### config.mk
export PLATFORM = ihp-sg13g2
export DESIGN_NAME = ks_pipelined_subtractor
export DESIGN_NICKNAME = d
export VERILOG_FILES = /design/src/rtl/ks_pkg.sv /design/src/rtl/ks_sub_prefix.sv /design/src/rtl/ks_pipelined_subtractor.sv
export SDC_FILE = /design/constraint.sdc
export NUM_CORES = 1
export LEC_CHECK = 0
export ABC_CLOCK_PERIOD_IN_PS = 1600
export BUFFER_PORTS_ARGS = -buffer_cell sg13g2_buf_2
export CORE_UTILIZATION = 57
export DETAILED_ROUTE_END_ITERATION = 10
export GPL_ROUTABILITY_DRIVEN = 0
export PLACE_DENSITY = 0.85
export SLEW_MARGIN = 10
export SYNTH_ARGS = -nofsm -noshare
export SYNTH_HDL_FRONTEND = slang
export SYNTH_SLANG_ARGS = --single-unit
### constraint.sdc
create_clock -name clk -period 1.6 [get_ports clk]
set_clock_uncertainty 0.2 [all_clocks]
set_input_delay 0.08 -clock clk [delete_from_list [all_inputs] [get_ports clk]]
set_output_delay 0.08 -clock clk [all_outputs]
set_load 0.02 [all_outputs]
### src/rtl/ks_pkg.sv
// Shared definitions for the pipelined Kogge-Stone subtractor.
// With KS_SUB_FLAGS_EN defined, the S2 payload also carries the operand sign bits.
package ks_pkg;

  localparam int KS_SUPPORTED_VALENCY = 2;

  // Datapath width of the S2 payload; the subtractor's WIDTH must match it.
  localparam int KS_WIDTH = 8;

  function automatic int ks_levels(input int width);
    int levels;
    levels = 0;
    for (int i = 0; i < 31; i++) begin
      if ((1 << i) < width) begin
        levels = i + 1;
      end
    end
    return levels;
  endfunction

  typedef struct packed {
    logic [KS_WIDTH:0]   c;
    logic [KS_WIDTH-1:0] p;
`ifdef KS_SUB_FLAGS_EN
    logic                a_msb;
    logic                b_msb;
`endif
  } s2_payload_t;

endpackage

### src/rtl/ks_sub_prefix.sv
// Combinational radix-2 Kogge-Stone group-generate network.
// c[0] is the carry-in; c[i+1] is the carry out of bit i.
module ks_sub_prefix
  import ks_pkg::*;
#(
  parameter int WIDTH   = 8,
  parameter int VALENCY = 2
) (
  input  logic [WIDTH-1:0] g,
  input  logic [WIDTH-1:0] p,
  input  logic             cin,
  output logic [WIDTH:0]   c
);

  localparam int LEVELS = ks_levels(WIDTH);

  if (VALENCY != KS_SUPPORTED_VALENCY) begin : g_bad_valency
    $error("ks_sub_prefix: only VALENCY = 2 is supported");
  end

  logic [LEVELS:0][WIDTH-1:0] gl;
  logic [LEVELS:0][WIDTH-1:0] pl;

  always_comb begin
    gl = '0;
    pl = '0;
    gl[0] = g;
    pl[0] = p;
    // Folding cin into bit 0 makes every group rooted at bit 0 complete.
    gl[0][0] = g[0] | (p[0] & cin);
    for (int l = 0; l < LEVELS; l++) begin
      for (int i = 0; i < WIDTH; i++) begin
        if (i >= (1 << l)) begin
          gl[l+1][i] = gl[l][i] | (pl[l][i] & gl[l][i-(1<<l)]);
          pl[l+1][i] = pl[l][i] & pl[l][i-(1<<l)];
        end else begin
          gl[l+1][i] = gl[l][i];
          pl[l+1][i] = pl[l][i];
        end
      end
    end
    c = {gl[LEVELS], cin};
  end

endmodule

### src/rtl/ks_pipelined_subtractor.sv
// Three-stage Kogge-Stone subtractor D = A - B - Bin with borrow-out and valid/ready flow.
// Define KS_SUB_FLAGS_EN to add the Z/N/V status outputs aligned with D.
module ks_pipelined_subtractor
  import ks_pkg::*;
#(
  parameter int WIDTH   = KS_WIDTH,
  parameter int VALENCY = 2
) (
  input  logic             clk,
  input  logic             rst_n,
  input  logic             in_valid,
  output logic             in_ready,
  input  logic [WIDTH:1]   A,
  input  logic [WIDTH:1]   B,
  input  logic             Bin,
  output logic             out_valid,
  input  logic             out_ready,
  output logic [WIDTH:1]   D,
  output logic             Bout
`ifdef KS_SUB_FLAGS_EN
  ,
  output logic             Z,
  output logic             N,
  output logic             V
`endif
);

  // Handshake: a beat moves across an interface on a rising edge where valid and
  // ready are both 1; valid never waits on ready, and in_ready depends only on
  // out_ready and the stage valid bits, never on in_valid.

  if (WIDTH != KS_WIDTH) begin : g_bad_width
    $error("ks_pipelined_subtractor: WIDTH must equal ks_pkg::KS_WIDTH");
  end
  if (WIDTH < 2 || (WIDTH & (WIDTH - 1)) != 0) begin : g_bad_pow2
    $error("ks_pipelined_subtractor: WIDTH must be a power of two >= 2");
  end

  logic ld1, ld2, ld3;
  logic v1_q, v1_d, v2_q, v2_d, v3_q, v3_d;

  logic [WIDTH-1:0] g1_q, g1_d, p1_q, p1_d;
  logic             cin1_q, cin1_d;
`ifdef KS_SUB_FLAGS_EN
  logic             as1_q, as1_d, bs1_q, bs1_d;
  logic             z3_q, z3_d, n3_q, n3_d, ov3_q, ov3_d;
`endif

  logic [WIDTH:0]   c_pre;
  s2_payload_t      s2_q, s2_d;

  logic [WIDTH-1:0] d3_q, d3_d;
  logic             bout3_q, bout3_d;

  ks_sub_prefix #(
    .WIDTH   (WIDTH),
    .VALENCY (VALENCY)
  ) u_prefix (
    .g   (g1_q),
    .p   (p1_q),
    .cin (cin1_q),
    .c   (c_pre)
  );

  always_comb begin
    ld3 = !v3_q | out_ready;
    ld2 = !v2_q | ld3;
    ld1 = !v1_q | ld2;

    v1_d   = ld1 ? in_valid : v1_q;
    g1_d   = g1_q;
    p1_d   = p1_q;
    cin1_d = cin1_q;
`ifdef KS_SUB_FLAGS_EN
    as1_d  = as1_q;
    bs1_d  = bs1_q;
`endif
    // Data registers only move on real beats so bubbles leave D untouched.
    if (ld1 && in_valid) begin
      g1_d   = A & ~B;
      p1_d   = A ^ ~B;
      cin1_d = ~Bin;
`ifdef KS_SUB_FLAGS_EN
      as1_d  = A[WIDTH];
      bs1_d  = B[WIDTH];
`endif
    end

    v2_d = ld2 ? v1_q : v2_q;
    s2_d = s2_q;
    if (ld2 && v1_q) begin
      s2_d.c = c_pre;
      s2_d.p = p1_q;
`ifdef KS_SUB_FLAGS_EN
      s2_d.a_msb = as1_q;
      s2_d.b_msb = bs1_q;
`endif
    end

    v3_d    = ld3 ? v2_q : v3_q;
    d3_d    = d3_q;
    bout3_d = bout3_q;
`ifdef KS_SUB_FLAGS_EN
    z3_d    = z3_q;
    n3_d    = n3_q;
    ov3_d   = ov3_q;
`endif
    if (ld3 && v2_q) begin
      d3_d    = s2_q.p ^ s2_q.c[WIDTH-1:0];
      bout3_d = ~s2_q.c[WIDTH];
`ifdef KS_SUB_FLAGS_EN
      z3_d    = (d3_d == '0);
      n3_d    = d3_d[WIDTH-1];
      ov3_d   = (s2_q.a_msb ^ s2_q.b_msb) & (s2_q.a_msb ^ d3_d[WIDTH-1]);
`endif
    end
  end

  always_ff @(posedge clk) begin
    if (!rst_n) begin
      v1_q    <= 1'b0;
      v2_q    <= 1'b0;
      v3_q    <= 1'b0;
      g1_q    <= '0;
      p1_q    <= '0;
      cin1_q  <= 1'b0;
      s2_q    <= '0;
      d3_q    <= '0;
      bout3_q <= 1'b0;
`ifdef KS_SUB_FLAGS_EN
      as1_q   <= 1'b0;
      bs1_q   <= 1'b0;
      z3_q    <= 1'b0;
      n3_q    <= 1'b0;
      ov3_q   <= 1'b0;
`endif
    end else begin
      v1_q    <= v1_d;
      v2_q    <= v2_d;
      v3_q    <= v3_d;
      g1_q    <= g1_d;
      p1_q    <= p1_d;
      cin1_q  <= cin1_d;
      s2_q    <= s2_d;
      d3_q    <= d3_d;
      bout3_q <= bout3_d;
`ifdef KS_SUB_FLAGS_EN
      as1_q   <= as1_d;
      bs1_q   <= bs1_d;
      z3_q    <= z3_d;
      n3_q    <= n3_d;
      ov3_q   <= ov3_d;
`endif
    end
  end

  assign in_ready  = ld1;
  assign out_valid = v3_q;
  assign D         = d3_q;
  assign Bout      = bout3_q;
`ifdef KS_SUB_FLAGS_EN
  assign Z = z3_q;
  assign N = n3_q;
  assign V = ov3_q;
`endif

endmodule

==> key figures <==
Timing
  – Setup violators final: 0
  – Part of the cycle the worst path needs: 92.07%
  – Fin crit period: 1473 ps
  – Max-fanout violation count: 0
  – TNS Setup: 0 ps
  – Final setup margin: 126.9 ps
  – RSZ-0062 raised after global routing: false
  – Fin. Hold Viols: 0
  – Worst slew margin: 91.64%
  – Pins over their slew limit: 0
  – Worst slew pin tran: 209.6 ps
  – Fmax achieved: 678.8 MHz
  – Fin Hold WS: 98.30 ps

Power and ir drop
  – Pwr dens: 429.5 mW/mm^2
  – Leakage Power: 138.6 nW
  – VDD IR max: 4.843 mV

Setup path
  – Critical Path Source Type: input pin
  – Crit path DAT: 1380 ps
  – Crit Reg-Reg Startpoint: v2_q
  – WP data required: 1510 ps
  – Crit Path Class: input pin to flip-flop
  – Worst setup EP type: flip-flop
  – Worst r2r dst: g1_q[5]
  – Depth of the most critical reg-to-reg path: 6
  – R2R setup slack: 190 ps
  – Maximum fanout along the worst path: 4

Clock network
  – TritonCTS clock tree: done
  – Max H-tree Level: 3
  – Clk buf depth: 2
  – CTS Sinks: 46
  – TritonCTS Buffers: 9
  – Clock Latency Late Sink: 230 ps
  – Clock slew seen by the registers of the worst setup and hold paths: 40 ps
  – Root Driver: buf_4
  – PostCTS Resize Cnt: 0

Hold path
  – Hold endpoint: s2_q[5]
  – Hold/Removal Path Class: flip-flop to flip-flop
  – Hold depth: 2
  – Worst hold start: p1_q[5]

Die
  – Die height: 120.3 um
  – Placement Rows: 22
  – Starting Density: 58.76%
  – IO Count: 32
  – Die width: 120.3 um
  – N_taps: 0
  – Core footprint: 0.007065 mm^2
  – Die footprint: 0.01448 mm^2

Final layout
  – Share of post-route cells with drive strength above 1: 11.53%
  – Antenna fix cells: 0
  – Final nets: 394
  – Fill count: 314
  – Area of the multi-input gates: 0.001664 mm^2
  – Most frequent cells in the layout: dfrbpq_1 (46), tiehi (46), nand2_1 (41)
  – Finished Cell Area: 0.005354 mm^2
  – Register area: 0.002253 mm^2
  – Area Overhead vs Synth: 28.98%
  – Fin cells: 373

Synth
  – Cell Area, Synth: 0.004151 mm^2
  – Cell count after synthesis: 249
  – Seq cells post-synth: 46
  – Seq/Total Area, Yosys: 54.28%
  – Avg Inst Size Synth: 16.67 um^2
  – Syn. warnings: 1
  – Synth unique cells: 25

Global route
  – Global-route wire length before repair: 11700 um
  – Initial antenna violation count: 0
  – Largest net degree at the start of global routing: 9
  – Vias in the first global route: 1981
  – Tot GR Track Use: 7.288%
  – Global route total overflow: 0

Detailed routing
  – First drt pass iteration count: 4
  – Post-route DRC violation count: 0
  – Final ANT Viol Nets: 0
  – Routed vias: 1917
  – Total routed wirelength: 7008 um
  – Initial DRC count: 108
  – Vias per cell: 5.139
  – Routed wire length per instance: 18.79 um

Placed design
  – Pre-CTS WS: 149.5 ps
  – Hpwl dp: 4878 um
  – Placed Cells: 331
  – I/O Buffers: 31
  – Dpl cell area: 0.004723 mm^2

Outcome
  – Outcome: complete, no violations

Flow run
  – Max-cap check violation count: 0
==> registers in the layout (all words and copies together), names as in the netlist <==
signal     count
s2_q          17
D              8
g1_q           8
p1_q           8
Bout           1
cin1_q         1
out_valid      1
v1_q           1
v2_q           1
==> cells by family (layout without fill, tap and decap cells) <==
| group | count (synthesis) | in the layout | synth area share (%) |
|---|---|---|---|
| AOI/OAI and AO/OA | 49 | 49 | 10.93 |
| DFF | 46 | 46 | 54.28 |
| and+or+nand+nor | 119 | 119 | 24.69 |
| other | 1 | 46 | 0.1748 |
| muxes | 3 | 3 | 1.311 |
| xor gates and xnor gates | 9 | 9 | 3.147 |
| buffers and inverters | 22 | 101 | 5.463 |
==> cell usage after synthesis, drive strengths merged <==
| library cell | number | area, um^2 |
|---|---|---|
| or3 | 10 | 127.0 |
| and2 | 1 | 9.072 |
| nand3 | 1 | 9.072 |
| a21o | 1 | 12.70 |
| mux2 | 3 | 54.43 |
| nand4 | 2 | 21.77 |
| buf | 14 | 183.3 |
| tiehi | 1 | 7.258 |
| nor2 | 16 | 116.1 |
| o21ai | 13 | 117.9 |
| nor2b | 23 | 208.7 |
| inv | 8 | 43.55 |
| a221oi | 1 | 14.52 |
| nand3b | 1 | 12.70 |
| nor3 | 12 | 108.9 |
| or2 | 2 | 18.14 |
| nand2b | 10 | 96.16 |
| a21oi | 34 | 308.4 |
| xor2 | 9 | 130.6 |
| dfrbpq | 46 | 2253 |
| nand2 | 41 | 297.6 |
==> cell type report <==
| class | count | area share (%) |
|---|---|---|
| clock inverters | 2 | 0.2033 |
| repair buffers | 82 | 17.15 |
| multi-input cells | 180 | 31.07 |
| flip-flops and latches | 46 | 42.09 |
| clock buffers | 9 | 2.440 |
| tie cells | 46 | 6.235 |
| inverters | 8 | 0.8133 |
==> critical path: stages <==
cell and delay, ps:
dlygate4sd3_1 360, buf_2 80, nand3b_1 180, nor2_1 120, inv_1 70, nand4_1 50, dlygate4sd3_1 380, a21oi_1 60
==> how the worst max path moves through the flow <==
| stage | slack, ps | cells past startpoint | end | from |
|---|---|---|---|---|
| after global routing | 80 | 8 | g1_q[5] | out_ready |
| after detailed placement | 150 | 5 | p1_q[7] | v2_q |
| after floorplan | 380 | 7 | p1_q[5] | out_valid |
| after global placement | 230 | 5 | p1_q[1] | v2_q |
| after CTS | 80 | 7 | p1_q[7] | out_ready |
| final | 130 | 8 | g1_q[5] | out_ready |
==> what timing repair did <==
action | in CTS | in global routing
hold buffers | 29 | 0
setup buffers | 0 | 2
setup endpoints to repair | 0 | 5
endpoints found under the hold margin | 22 | 0
==> per-layer routing <==
layer / part of all wire, % / wire length (um) / up-vias / GRT usage, %
Metal1: - / - / 1059 / -
Metal3: 39 / 2725 / 28 / 9.982
Metal2: 60 / 4183 / 830 / 20.46
Metal5: 0 / 0 / - / 0
Metal4: 1.4 / 99 / 0 / 0
==> per-stage QoR <==
| step | power [mW] | util [%] |
|---|---|---|
| final | 2.300 | 75.78 |
| after global routing | 2.390 | 75.78 |
| after CTS | 2.310 | 75.55 |
| after detailed placement | 1.819 | 66.85 |
| after global placement | 1.812 | 66.85 |
| after floorplan | 1.771 | - |
==> where the power goes <==
part	internal, mW	switching, mW
registers	1.61	0.0235
logic	0.114	0.0992
clock network	0.210	0.239
total	1.94	0.361
(Power assumes the default switching activity.)
